<file path="src/rtl/fetch_stage_pkg.sv">
// Shared types for the rv32i IF stage: fetch FSM states, IF/ID payload, opcode encodings.
package fetch_stage_pkg;

  localparam int unsigned XLEN = 32;
  localparam int unsigned OPCODE_W = 7;

  localparam logic [XLEN-1:0] RESET_PC_C  = 32'h0000_0060;
  localparam logic [XLEN-1:0] NOP_INSTR_C = 32'h0000_0013;

  typedef enum logic [1:0] {
    S_IDLE,
    S_REQ,
    S_WAIT,
    S_DISCARD
  } fetch_state_t;

  typedef enum logic [OPCODE_W-1:0] {
    OP_LUI    = 7'b0110111,
    OP_AUIPC  = 7'b0010111,
    OP_JAL    = 7'b1101111,
    OP_JALR   = 7'b1100111,
    OP_BR     = 7'b1100011,
    OP_LOAD   = 7'b0000011,
    OP_STORE  = 7'b0100011,
    OP_IMM    = 7'b0010011,
    OP_REG    = 7'b0110011,
    OP_CSR    = 7'b1110011
  } rv32i_opcode_t;

  // IF/ID payload: fetch address and raw instruction word
  typedef struct packed {
    logic [XLEN-1:0] pc;
    logic [XLEN-1:0] instr;
  } fetch_pkt_t;

endpackage

</file>
<file path="src/rtl/fetch_hold_buf.sv">
// One-entry {pc, instr} buffer that parks a fetched instruction while decode is stalled.
module fetch_hold_buf
  import fetch_stage_pkg::*;
(
  input  logic            clk,
  input  logic            rst,
  input  logic            i_load,
  input  logic            i_clear,
  input  logic [XLEN-1:0] i_pc,
  input  logic [XLEN-1:0] i_instr,
  output logic            o_full,
  output logic [XLEN-1:0] o_pc,
  output logic [XLEN-1:0] o_instr
);

  logic       r_full;
  fetch_pkt_t r_pkt;

  // Clear wins so a redirect always empties the buffer
  always_ff @(posedge clk or posedge rst) begin
    if (rst) begin
      r_full      <= 1'b0;
      r_pkt.pc    <= '0;
      r_pkt.instr <= NOP_INSTR_C;
    end else if (i_clear) begin
      r_full <= 1'b0;
    end else if (i_load) begin
      r_full      <= 1'b1;
      r_pkt.pc    <= i_pc;
      r_pkt.instr <= i_instr;
    end
  end

  assign o_full  = r_full;
  assign o_pc    = r_pkt.pc;
  assign o_instr = r_pkt.instr;

endmodule

</file>
<file path="src/rtl/fetch_stage.sv">
// rv32i IF stage: PC ownership, I-mem read/resp handshake, IF/ID register with stall hold and
// redirect flush. Decoded fields are slices of the registered instruction.
module fetch_stage
  import fetch_stage_pkg::*;
#(
  parameter logic [31:0] RESET_PC  = RESET_PC_C,
  parameter logic [31:0] NOP_INSTR = NOP_INSTR_C
) (
  input  logic        clk,
  input  logic        rst,
  output logic        inst_read,
  output logic [31:0] inst_addr,
  input  logic        inst_resp,
  input  logic [31:0] inst_rdata,
  input  logic        stall_id,
  input  logic        redirect_valid,
  input  logic [31:0] redirect_pc,
  output logic        valid_id,
  output logic [31:0] pc_id,
  output logic [31:0] instr_id,
  output logic [6:0]  opcode_id,
  output logic [2:0]  funct3_id,
  output logic [6:0]  funct7_id,
  output logic [4:0]  rs1_id,
  output logic [4:0]  rs2_id,
  output logic [4:0]  rd_id
);

  fetch_state_t    r_state;
  fetch_state_t    w_state_nxt;
  logic [XLEN-1:0] r_pc;
  logic [XLEN-1:0] w_pc_nxt;
  logic [XLEN-1:0] r_stale_addr;
  logic [XLEN-1:0] w_stale_nxt;
  logic [XLEN-1:0] r_inst_addr;
  logic [XLEN-1:0] w_addr_nxt;
  logic            r_inst_read;
  logic            w_read_nxt;

  logic            r_valid_id;
  fetch_pkt_t      r_ifid;
  fetch_pkt_t      w_ifid_pkt;

  logic            w_ifid_load;
  logic            w_ifid_from_hold;
  logic            w_flush;
  logic            w_hold_load;
  logic            w_hold_clear;
  logic            w_hold_full;
  logic [XLEN-1:0] w_hold_pc;
  logic [XLEN-1:0] w_hold_instr;

  logic            w_ifid_free;
  logic [XLEN-1:0] w_pc_inc;
  logic [XLEN-1:0] w_redir_pc;

  assign w_ifid_free = !r_valid_id || !stall_id;
  assign w_pc_inc    = r_pc + XLEN'(4);
  assign w_redir_pc  = redirect_pc & ~XLEN'(3);

  fetch_hold_buf u_hold (
    .clk     (clk),
    .rst     (rst),
    .i_load  (w_hold_load),
    .i_clear (w_hold_clear),
    .i_pc    (r_pc),
    .i_instr (inst_rdata),
    .o_full  (w_hold_full),
    .o_pc    (w_hold_pc),
    .o_instr (w_hold_instr)
  );

  always_ff @(posedge clk or posedge rst) begin
    if (rst) begin
      r_state      <= S_IDLE;
      r_pc         <= RESET_PC;
      r_stale_addr <= RESET_PC;
      r_inst_addr  <= RESET_PC;
      r_inst_read  <= 1'b0;
    end else begin
      r_state      <= w_state_nxt;
      r_pc         <= w_pc_nxt;
      r_stale_addr <= w_stale_nxt;
      r_inst_addr  <= w_addr_nxt;
      r_inst_read  <= w_read_nxt;
    end
  end

  always_comb begin
    w_state_nxt      = r_state;
    w_pc_nxt         = r_pc;
    w_stale_nxt      = r_stale_addr;
    w_ifid_load      = 1'b0;
    w_ifid_from_hold = 1'b0;
    w_flush          = 1'b0;
    w_hold_load      = 1'b0;
    w_hold_clear     = 1'b0;

    case (r_state)
      S_IDLE: w_state_nxt = S_REQ;
      S_REQ: begin
        if (inst_resp) begin
          w_pc_nxt = w_pc_inc;
          if (w_ifid_free) begin
            w_ifid_load = 1'b1;
          end else begin
            w_hold_load = 1'b1;
            w_state_nxt = S_WAIT;
          end
        end
      end
      S_WAIT: begin
        if (!stall_id && w_hold_full) begin
          w_ifid_load      = 1'b1;
          w_ifid_from_hold = 1'b1;
          w_hold_clear     = 1'b1;
          w_state_nxt      = S_REQ;
        end
      end
      S_DISCARD: begin
        if (inst_resp) w_state_nxt = S_REQ;
      end
      default: w_state_nxt = S_IDLE;
    endcase

    // Redirect overrides stall and resp; an open request without resp must still complete at its old address
    if (redirect_valid) begin
      w_pc_nxt         = w_redir_pc;
      w_flush          = 1'b1;
      w_ifid_load      = 1'b0;
      w_ifid_from_hold = 1'b0;
      w_hold_load      = 1'b0;
      w_hold_clear     = 1'b1;
      case (r_state)
        S_REQ: begin
          if (inst_resp) begin
            w_state_nxt = S_REQ;
          end else begin
            w_state_nxt = S_DISCARD;
            w_stale_nxt = r_inst_addr;
          end
        end
        S_DISCARD: w_state_nxt = inst_resp ? S_REQ : S_DISCARD;
        default:   w_state_nxt = S_REQ;
      endcase
    end

    w_read_nxt = (w_state_nxt == S_REQ) || (w_state_nxt == S_DISCARD);
    w_addr_nxt = (w_state_nxt == S_DISCARD) ? w_stale_nxt : w_pc_nxt;
  end

  always_comb begin
    if (w_ifid_from_hold) begin
      w_ifid_pkt.pc    = w_hold_pc;
      w_ifid_pkt.instr = w_hold_instr;
    end else begin
      w_ifid_pkt.pc    = r_pc;
      w_ifid_pkt.instr = inst_rdata;
    end
  end

  // IF/ID register: flush > load > bubble when drained > hold under stall
  always_ff @(posedge clk or posedge rst) begin
    if (rst) begin
      r_valid_id   <= 1'b0;
      r_ifid.pc    <= '0;
      r_ifid.instr <= NOP_INSTR;
    end else if (w_flush) begin
      r_valid_id   <= 1'b0;
      r_ifid.instr <= NOP_INSTR;
    end else if (w_ifid_load) begin
      r_valid_id <= 1'b1;
      r_ifid     <= w_ifid_pkt;
    end else if (!stall_id) begin
      r_valid_id   <= 1'b0;
      r_ifid.instr <= NOP_INSTR;
    end
  end

  assign inst_read = r_inst_read;
  assign inst_addr = r_inst_addr;
  assign valid_id  = r_valid_id;
  assign pc_id     = r_ifid.pc;
  assign instr_id  = r_ifid.instr;
  assign opcode_id = r_ifid.instr[6:0];
  assign rd_id     = r_ifid.instr[11:7];
  assign funct3_id = r_ifid.instr[14:12];
  assign rs1_id    = r_ifid.instr[19:15];
  assign rs2_id    = r_ifid.instr[24:20];
  assign funct7_id = r_ifid.instr[31:25];

endmodule

</file>
<file path="config.mk">
export PLATFORM = ihp-sg13g2
export DESIGN_NAME = fetch_stage
export DESIGN_NICKNAME = d
export VERILOG_FILES = /design/src/rtl/fetch_stage_pkg.sv /design/src/rtl/fetch_hold_buf.sv /design/src/rtl/fetch_stage.sv
export SDC_FILE = /design/constraint.sdc
export NUM_CORES = 1
export LEC_CHECK = 0
export ABC_AREA = 1
export BUFFER_PORTS_ARGS = -buffer_cell sg13g2_buf_2
export CORE_MARGIN = 20
export CORE_UTILIZATION = 45
export CTS_CLUSTER_SIZE = 4
export DETAILED_ROUTE_END_ITERATION = 10
export HOLD_SLACK_MARGIN = 0.06
export PLACE_DENSITY = 0.68
export SLEW_MARGIN = 20
export SYNTH_ARGS = -nofsm -noshare
export SYNTH_HDL_FRONTEND = slang
export SYNTH_HIERARCHICAL = 1
export SYNTH_SLANG_ARGS = --single-unit
</file>
<file path="constraint.sdc">
create_clock -name clk -period 5.5 [get_ports clk]
set_clock_uncertainty 0.15 [all_clocks]
set_input_delay 1.1 -clock clk [delete_from_list [all_inputs] [get_ports clk]]
set_output_delay 1.1 -clock clk [all_outputs]
set_load 0.05 [all_outputs]
</file>
# Yosys cells after proc, flatten, opt, wreduce, memory -nomap -nowiden
# Index checks and enable logic that the tools add are counted.
# op_classes
n_addsub	1
eq_ne	6
mux	37
n_bitwise	2
n_reduce_logical	10
# op_table
op	count
32-bit two-way mux	10
64-bit two-way mux	1
32-bit by 3-bit adder with 32-bit output (second input constant)	1
1-bit two-way mux	17
2-bit two-way mux	7
2-bit one-hot mux with 4 select lines	1
2-bit == test (second input constant)	3
2-bit by 1-bit == test with 1-bit output (second input constant)	2
2-bit AND reduction	2
3-bit by 1-bit inequality test with 1-bit output (second input constant)	1
1-bit zero test	2
2-bit zero test	1
1-bit logical OR	2
1-bit inverter	2
1-bit one-hot mux with 2 select lines	1
2-bit nonzero test	1
2-bit OR reduction	1
1-bit logical AND	1
# word_totals
reg_bits	229
in_bits	69

# Longest topological paths before layout
# Gate-level depths: netlist of run 1.
# logic_depth
word_depth	8
ltp_mapped	14

# Modules after synthesis
# Netlist of run 1, hierarchy kept.
# modules_own_cells
mod	instances	cells_each	area_per_inst_um2
fetch_stage	1	774	13331.5
fetch_hold_buf	1	290	5628.3

# Worst setup path before layout of run 1
# Ideal clock, no wire load.
# synth_path
path_kind	in2reg
startpoint	in redirect_valid
endpoint	reg u_hold.r_pkt (netlist bit u_hold/o_instr[10])
t_arrival_ns	2.087
required_time_ns	5.232
slack_ns	3.145
cell_stages	10
cell_sequence	buf_2 -> buf_1 -> buf_1 -> nor3_1 -> buf_8 -> nand2_2 -> buf_8 -> buf_16 -> nand2_2 -> nand2_2
# synth_via
elab_cells_between_ends	4
cone_classes	mux: 2; bitwise: 1; reduce/logical: 1
# synth_lines
element	line	text
from (decl)	fetch_stage.sv:16	input logic redirect_valid,
1-bit two-way mux	fetch_stage.sv:127	if (redirect_valid) begin
net w_hold_load	fetch_stage.sv:47	logic w_hold_load;
2-bit AND reduction (no source line)	n/a	
to (decl)	fetch_hold_buf.sv:17	fetch_pkt_t r_pkt;
# The timed path passes the listed nets, and every way through them passes these cells.
# A chain may end at the register's enable or synchronous reset.

# Worst setup path in the final report of run 1
# layout_path
startpoint	in inst_resp
endpoint	reg u_hold.r_pkt (netlist bit u_hold/o_pc[5])
# layout_via
elab_chain_cells	4
# layout_rtl
element	line	text
from (decl)	fetch_stage.sv:13	input logic inst_resp,
1-bit two-way mux	fetch_stage.sv:102	if (inst_resp) begin
1-bit two-way mux	fetch_stage.sv:99	case (r_state)
1-bit two-way mux	fetch_stage.sv:127	
net w_hold_load	fetch_stage.sv:47	
2-bit AND reduction (no source line)	n/a	
# The timed path passes the listed nets, and every way through them passes these cells.

==> flow_summary.yaml, run 1 <==
layout:
  final_nets: 1429
  fillCellCount: 2083
  diodes: 0
  drive_gt1_share_pct: 30.9
  fin_util_pct: 59.1
  area_growth_pct: 28.0
synth:
  synth_area_leaders: "dfrbpq_1 59%, nand2_2 7.2%, o21ai_1 5.0%"
  synth_top_area_share_pct: 58.9
  synth_seq_cells: 228
  synth_area_um2: 19000
  synth_fp_nets: 1133
  seq_area_frac_synth_pct: 58.9
  yosysWarnings: 4
  synth.distinct_cells: 30
  postSynthAreaPerCell_um2: 17.8
  syn_inst: 1064
  synth_top_area_cell: "dfrbpq_1"
power_and_ir_drop:
  seq_power_share_pct: 43.8
  p_switching_mw: 1.21
  intPower_mw: 4.90
  leakage_nw: 1260
  fin_total_pwr_mw: 6.11
  pwr-share-comb_pct: 9.9
  ir_drop_uv: 3820
  sw_frac_of_total_pct: 19.9
  pwr-share-clk_pct: 46.2
  power_density_nw_per_um2: 252
route:
  wl_metal4_um: 637
  vias: 8209
  drt_iter0_markers: 405
  first_pass_iters: 5
  antenna_left: 0
  drc: 0
  wirelength_um: 40500
  vias_per_cell: 6.01
  metal2_length_um: 20000
  wl_per_cell_um: 29.7
  wl_metal3_um: 19800
worst_setup_path:
  end_kind: "register"
  cp_data_arrival_time_ps: 3290
  slowest_stage: "nor3_1"
  worstSetupPathType: "primary input to register"
  critical-path-max-stage-delay_ps: 570
  crit_path_start_kind: "primary input"
  crit_top_cell: "buf_1"
  crit_chain: "buf_2 > nand3_1 > nor3_1 > buf_1 > nand2_2 > buf_1 > buf_1 > buf_1 > nand2_2 > nand2_2"
  cp_data_required_time_ps: 5620
  worstPathMaxFanout: 8
outcome:
  status: "finished, violations left"
  violations: "max-fanout violations"
grt:
  grt-ovfl-total: 0
  globalRouteTotalUtil_pct: 8.84
  grt_max_degree: 17
  grt_pass1_vias: 8748
  grt_pass1_wl_um: 62200
  grt_antenna_before_repair: 0
placed_design:
  portBuffers: 196
  dp_hpwl_um: 31000
  gp_congestion: 0.609
timing:
  whs_ps: 135
  rsz0062_at_grt: "no"
  fin_tns_setup_ps: 0
  hold_violations: 0
  setup_violations: 0
  slew_violations: 0
  fin_crit_sh_pct: 57.7
  max_freq_mhz: 315
  slew_headroom_pct: 78.1
  layout_min_cycle_time_ps: 3180
  worst_pin_slew_ps: 550
  drv_fanout: 1
clock_tree:
  clk_path_buf_depth: 3
  worstSkewPairLatency_ps: 380
  cts_max_level: 4
  path_clk_slew_ps: 20
  cts_tree: "built"
  root_buffer: "buf_8"
  cts.repair.resized: 0
  holdBufCountCts: 0
  cts.sinks: 228
  cts_buffers: 74
  cts_setup_buffers: 0
run:
  maxCapViolations: 0
die:
  design.core.area_um2: 41100
  die_width_um: 245
  num_rows: 53
  pin_count: 199
  die_h_um: 245
  dieArea_um2: 60200
  initial_core_util_pct: 46.2
  taps: 0
worst_hold_path:
  hold_class: "register to register"
[registers in the layout (all words and copies together), names as in the netlist]
register / count
pc_id: 32
r_state: 1
u_hold/o_instr: 32
r_pc: 32
u_hold/o_full: 1
valid_id: 1
u_hold/o_pc: 32
inst_addr: 32
r_stale_addr: 32
instr_id: 32
inst_read: 1
[cell families after synthesis]
group	share of synthesized area, %
compound gates	9.29
xor+xnor	0.612
buf+inv	8.65
flops	58.9
mux	3.16
simple gates	19.4
[Yosys cell counts]
cell and count:
buf_4 1, nor2_2 10, nor2_1 32, nor3_2 2, nor2b_1 4, mux2_1 33, inv_4 2, dfrbpq_1 228
nand2_2 125, a21oi_1 10, xor2_1 2, nand3b_1 1, inv_1 113, nand3_1 87, nor4_1 1, and3_1 1
nor3_1 5, buf_8 2, nand2_1 111, buf_2 15, inv_8 1, and2_1 3, xnor2_1 6, buf_16 6
inv_2 5, o21ai_1 104, nand4_1 5, buf_1 66, nand2b_1 16, a22oi_1 67
[path summary, 6_finish.rpt]
kind                            depth (start not counted)                  to  slack [ps]                from
worst max-delay path                                   10      u_hold/o_pc[5]        2320           inst_resp
max in group asynchronous                               7             r_pc[6]        3020                 rst
worst max register to register                          9      u_hold/o_pc[5]        2890           inst_read
min in group asynchronous                               2   u_hold/o_instr[7]         830                 rst
worst min register to register                          2  u_hold/o_instr[22]         140  u_hold/o_instr[22]
worst min-delay path                                    2  u_hold/o_instr[22]         140  u_hold/o_instr[22]
[cell usage in the layout (no fill, tap or decap), types with 4 or more instances in the layout]
cell,Yosys,layout
dfrbpq_1,228,228
a21oi_1,10,10
buf_2,15,196
a22oi_1,67,67
nand2b_1,16,16
o21ai_1,104,104
buf_1,66,114
buf_16,6,80
nor2_2,10,10
nor2_1,32,32
mux2_1,33,33
inv_1,113,113
nand4_1,5,5
inv_2,5,5
nand3_1,87,87
nor3_1,5,5
nor2b_1,4,4
nand2_2,125,125
nand2_1,111,111
xnor2_1,6,6
[final cells by class]
| type | count | area (um^2) | share of cell area (%) |
|---|---|---|---|
| clock buffer | 81 | 3650 | 15.0 |
| inverter | 121 | 691 | 2.85 |
| multi-input combinational | 625 | 6150 | 25.3 |
| sequential | 228 | 11200 | 46.0 |
| timing repair buffer | 310 | 2610 | 10.7 |
[power by group through the flow]
stage	clock network, mW	registers [mW]	logic (mW)
floorplan	0	2.84	0.265
global placement	0	2.69	0.597
detailed placement	0	2.69	0.605
CTS	2.84	2.68	0.613
global route	2.92	2.70	0.656
finish	2.83	2.68	0.607
[per-stage QoR]
stage          std cells  worst slack [ps]  instance area (um^2)
3_5_place_dp        1284              1940                 20600
4_1_cts             1365              2310                 24300
5_1_grt             1365              2180                 24300
3_3_place_gp        1284              1970                 20600
2_1_floorplan       1064              1270                 19000
6_report            1365              2320                 24300
[routing by layer]
metal | share of wire, % | track usage [%]
Metal2 | 49 | 20.5
Metal3 | 49 | 15.4
Metal4 | 1.6 | 0
Metal5 | 0.030 | 0
[worst max-delay path: cells and delay by family]
family / cells / cell delay [ps]
simple gates: 5 / 1240
buf+inv: 5 / 960
Note: power is estimated with default switching activity, not from simulation.
==> run 2, diff against run 1 <==
==> constraint.sdc (replaced) <==
create_clock -name clk -period 3.16 [get_ports clk]
set_clock_uncertainty 0.15 [all_clocks]
set_input_delay 0.632 -clock clk [delete_from_list [all_inputs] [get_ports clk]]
set_output_delay 0.632 -clock clk [all_outputs]
set_load 0.05 [all_outputs]
==> run 2 against run 1 <==
Against the previous run: the flow still finishes with violations (max-fanout violations); die area did not move; clock-buffer cell count did not move; combinational power rose by 73%; wire length fell by 1.3%; design area rose by 0.21%; non-clock buffer count rose by 6; first-iteration DRC count fell by 14%; register-to-register slack got worse by 1800 ps; sequential power rose by 74%; critical path depth fell by 2; critical path type unchanged; largest cell class unchanged.
==> flow_summary.yaml, run 2 (synthesized netlist as in run 1, its figures left out) <==
outcome:
  status: "finished, violations left"
  violations: "max-fanout violations"
worst_hold_path:
  hold_class: "register to register"
layout:
  final_common_cell: "dfrbpq_1"
  final_nets: 1435
  fillCellCount: 2037
  drive_gt1_share_pct: 31.1
  layout_common_cells: "228 x dfrbpq_1, 199 x buf_2, 125 x nand2_2"
  area_growth_pct: 28.3
  stdcell_area_um2: 24300
  instances_no_fill: 1371
  multi_input_area_um2: 6150
  diodes: 0
  regArea_um2: 11200
grt:
  gr-usage-metal3_pct: 14.9
  grt-ovfl-total: 0
  grt_antenna_before_repair: 0
  globalRouteTotalUtil_pct: 8.67
  metal4_usage_pct: 0
  busiest_layer: "Metal2"
  grtUsagemetal2_pct: 20.3
  grt_pass1_vias: 8656
  grt_max_degree: 17
  grt_pass1_wl_um: 60800
route:
  drt_iter0_markers: 350
  wl_per_cell_um: 29.1
  drc: 0
  wirelength_um: 39900
  antenna_left: 0
  vias_per_cell: 5.96
  first_pass_iters: 5
  vias: 8168
worst_setup_path:
  cp_data_arrival_time_ps: 2290
  crit_path_start_kind: "primary input"
  worstSetupPathType: "primary input to register"
  critical-path-max-stage-delay_ps: 370
  end_kind: "register"
  slowest_stage: "nand3_1"
  worstPathMaxFanout: 8
  crit_chain: "buf_2 > nand3_1 > nor3_1 > buf_2 > buf_1 > buf_1 > nand3_1 > nand2_2"
  cp_data_required_time_ps: 3270
timing:
  hold_violations: 0
  layout_min_cycle_time_ps: 2180
  worst_pin_slew_ps: 435
  slew_headroom_pct: 82.7
  drv_fanout: 1
  fin_tns_setup_ps: 0
  max_freq_mhz: 458
  setup_violations: 0
  rsz0062_at_grt: "no"
  slew_violations: 0
  setup_slack_ps: 978
  fin_crit_sh_pct: 69.0
placed_design:
  gp_congestion: 0.587
  place_inst: 1290
  portBuffers: 196
  dp_hpwl_um: 30700
  placed_area_um2: 20700
  dp_slack_ps: 648
die:
  design.core.area_um2: 41100
  num_rows: 53
  dieArea_um2: 60200
  taps: 0
  pin_count: 199
  die_h_um: 245
  initial_core_util_pct: 46.2
  die_width_um: 245
clock_tree:
  worstSkewPairLatency_ps: 380
  cts_buffers: 74
  cts.repair.resized: 0
  holdBufCountCts: 0
  clk_path_buf_depth: 3
  path_clk_slew_ps: 20
  cts_setup_buffers: 0
  cts_max_level: 4
  cts_tree: "built"
  root_buffer: "buf_8"
  cts.sinks: 228
run:
  maxCapViolations: 0
power_and_ir_drop:
  power_density_nw_per_um2: 437
  fin_total_pwr_mw: 10.6
  leakage_nw: 1260
  ir_drop_uv: 5810
-- run 2: cell types whose count changed in the layout (fill, tap and decap cells not counted) --
cell | previous run | this run
inv_2 | 5 | 6
buf_1 | 114 | 117
inv_1 | 113 | 112
buf_2 | 196 | 199
-- run 2: layout make-up --
type,instances,share of cell area (%)
clock buffer,81,15.0
timing repair buffer,316,10.9
multi-input combinational,625,25.3
sequential,228,45.9
inverter,121,2.85
-- run 2: power by group --
part	switching [mW]	internal, mW	total (mW)
combinational	0.702	0.351	1.05
sequential	0.163	4.49	4.66
clock	1.23	3.68	4.91
-- run 2: worst max-delay path: cells and delay by family --
| family | cells | cell delay [ps] |
|---|---|---|
| buffers and inverters | 4 | 720 |
| and+or+nand+nor | 4 | 930 |
-- run 2: final timing paths --
check / startpoint / end / slack [ps] / cells after the start
max in group asynchronous: rst / u_hold/o_instr[30] / 1680 / 5
min in group asynchronous: rst / u_hold/o_instr[27] / 490 / 2
min reg2reg: u_hold/o_pc[8] / u_hold/o_pc[8] / 130 / 2
max reg2reg: inst_read / u_hold/o_instr[14] / 1090 / 7
min: u_hold/o_pc[8] / u_hold/o_pc[8] / 130 / 2
max: inst_resp / u_hold/o_instr[14] / 980 / 8
-- run 2: routing by layer --
metal   part of all wire [%]  vias to the layer above  wire, um
Metal5                 0.028                        -        11
Metal4                   2.2                        4       888
Metal3                    48                      155     19200
Metal2                    50                     3743     19900
Metal1                     -                     4266         -
-- run 2: through the flow --
stage               hold slack (ps)  util, %
finish                          133     59.2
global route                    142     59.2
CTS                             135     59.2
detailed placement              129     50.3
global placement                126     50.3
floorplan                       116        -
==> run 3, diff against run 2 <==
==> constraint.sdc (replaced) <==
create_clock -name clk -period 2.27 [get_ports clk]
set_clock_uncertainty 0.15 [all_clocks]
set_input_delay 0.454 -clock clk [delete_from_list [all_inputs] [get_ports clk]]
set_output_delay 0.454 -clock clk [all_outputs]
set_load 0.05 [all_outputs]
==> run 3 against run 2 <==
Against the previous run: the run still ends with max-fanout violations unresolved; setup slack worse by 440 ps; power up 40%; global-route usage rose by 0.092 points; worst hold slack worse by 27 ps; clock-buffer cell count is the same; sequential share of layout area decreased by 0.76 points; design area rose by 1.7%; non-clock buffer count up 33; largest cell class unchanged.
==> flow_summary.yaml, run 3 (synthesized netlist as in run 1, its figures left out) <==
timing:
  whs_ps: 107
  setup_slack_ps: 543
  hold_violations: 0
  max_freq_mhz: 579
  setup_violations: 0
  drv_fanout: 1
  slew_headroom_pct: 84.2
  fin_crit_sh_pct: 76.1
  rsz0062_at_grt: "no"
  layout_min_cycle_time_ps: 1730
  worst_pin_slew_ps: 395
  slew_violations: 0
  fin_tns_setup_ps: 0
clock_tree:
  cts.sinks: 228
  cts_tree: "built"
  cts_max_level: 4
  cts_setup_buffers: 0
  worstSkewPairLatency_ps: 380
  root_buffer: "buf_8"
  clk_path_buf_depth: 3
  cts.repair.resized: 0
  path_clk_slew_ps: 20
  cts_buffers: 74
route:
  drt_iter0_markers: 355
  first_pass_iters: 5
  drc: 0
  vias_per_cell: 5.87
  vias: 8243
  wirelength_um: 40600
  wl_per_cell_um: 28.9
  antenna_left: 0
worst_setup_path:
  worstSetupPathType: "register to register"
  reg2reg_slack_ps: 540
  worstSetupEndpoint: "inst_addr[21]"
  startpoint: "r_pc[7]"
  crit_chain: "nand3_1 > nor2_1 > nand4_1 > inv_2 > a21oi_1 > nand2b_1 > o21ai_1 > nand2_1 > nand2_1"
  r2r-start: "r_pc[7]"
  worstPathMaxFanout: 6
  crit_top_cell: "nand2_1"
  slowest_stage: "nand4_1"
  timing.rr.end: "inst_addr[21]"
  end_kind: "register"
  cp_data_arrival_time_ps: 1840
  cp_data_required_time_ps: 2380
  crit_path_start_kind: "register"
  critical-path-max-stage-delay_ps: 290
  r2r_cells: 9
die:
  die_h_um: 245
  design.core.area_um2: 41100
  pin_count: 199
  dieArea_um2: 60200
  die_width_um: 245
  initial_core_util_pct: 46.2
  num_rows: 53
  taps: 0
worst_hold_path:
  hold_class: "primary input to register"
layout:
  drive_gt1_share_pct: 31.0
  layout_common_cells: "228 x dfrbpq_1, 205 x buf_2, 128 x buf_1"
  area_growth_pct: 30.4
  diodes: 0
  final_common_cell: "dfrbpq_1"
  final_nets: 1468
grt:
  grt_max_degree: 17
  globalRouteTotalUtil_pct: 8.76
  grt_pass1_wl_um: 61300
  grt_antenna_before_repair: 0
  grt-ovfl-total: 0
  grt_pass1_vias: 8762
power_and_ir_drop:
  ir_drop_uv: 9750
  power_density_nw_per_um2: 599
  leakage_nw: 1240
placed_design:
  portBuffers: 196
  dp_slack_ps: 335
  gp_congestion: 0.590
  dp_hpwl_um: 30800
outcome:
  violations: "max-fanout violations"
  status: "finished, violations left"
run:
  maxCapViolations: 0
-- run 3: changes by cell type in the layout (fill, tap and decap cells not counted) --
cell and change:
buf_2 +6, buf_1 +11, buf_4 +1, buf_8 +2
dlygate4sd3_1 +13
-- run 3: area by class of cell --
| cell class | count | area [um^2] |
|---|---|---|
| clock buffer | 81 | 3650 |
| fill | 2051 | 16300 |
| inverter | 121 | 693 |
| multi-input combinational | 625 | 6150 |
| sequential | 228 | 11200 |
| timing repair buffer | 349 | 3060 |
-- run 3: worst min-delay path by stage --
| stage | startpoint | to | slack (ps) | cells past startpoint |
|---|---|---|---|---|
| 2_1_floorplan | u_hold/o_instr[22] | u_hold/o_instr[22] | 120 | 2 |
| 3_3_place_gp | u_hold/o_pc[8] | u_hold/o_pc[8] | 130 | 2 |
| 3_5_place_dp | u_hold/o_pc[11] | u_hold/o_pc[11] | 130 | 2 |
| 4_1_cts | inst_rdata[6] | instr_id[6] | 70 | 3 |
| 5_1_grt | inst_rdata[17] | u_hold/o_instr[17] | 60 | 3 |
| 6_report | inst_rdata[23] | u_hold/o_instr[23] | 110 | 3 |
-- run 3: where the power goes --
part | switching (mW) | total [mW] | internal [mW]
Combinational | 0.983 | 1.49 | 0.507
Sequential | 0.227 | 6.48 | 6.26
Clock | 1.72 | 6.85 | 5.13
-- run 3: routing by layer --
layer	share of wire (%)	up-vias	wire, um	global-route usage, %
Metal1	-	4333	-	-
Metal2	50	3806	20300	20.2
Metal3	48	104	19600	15.3
Metal4	1.6	0	639	0.101
Metal5	0	-	0	0
-- run 3: stage by stage --
step / util, % / cells / area (um^2) / total power, mW
after floorplan: - / 1064 / 19000 / 7.50
after global placement: 50.8 / 1310 / 20900 / 7.97
after detailed placement: 50.8 / 1310 / 20900 / 7.99
after CTS: 59.7 / 1392 / 24500 / 14.9
after global routing: 60.2 / 1404 / 24700 / 15.2
final: 60.2 / 1404 / 24700 / 14.8
-- run 3: timing repair --
action / CTS / global route
setup endpoints to repair: 0 / 0
hold endpoints to repair: 1 / 13
hold buffers: 1 / 12
-- run 3: worst max-delay path, delay by kind of cell, from the launching register on --
family                 cells  cell delay [ps]
and+or+nand+nor            6              860
DFF                        1              260
AOI/OAI and AO/OA          2              240
buffers and inverters      1               90
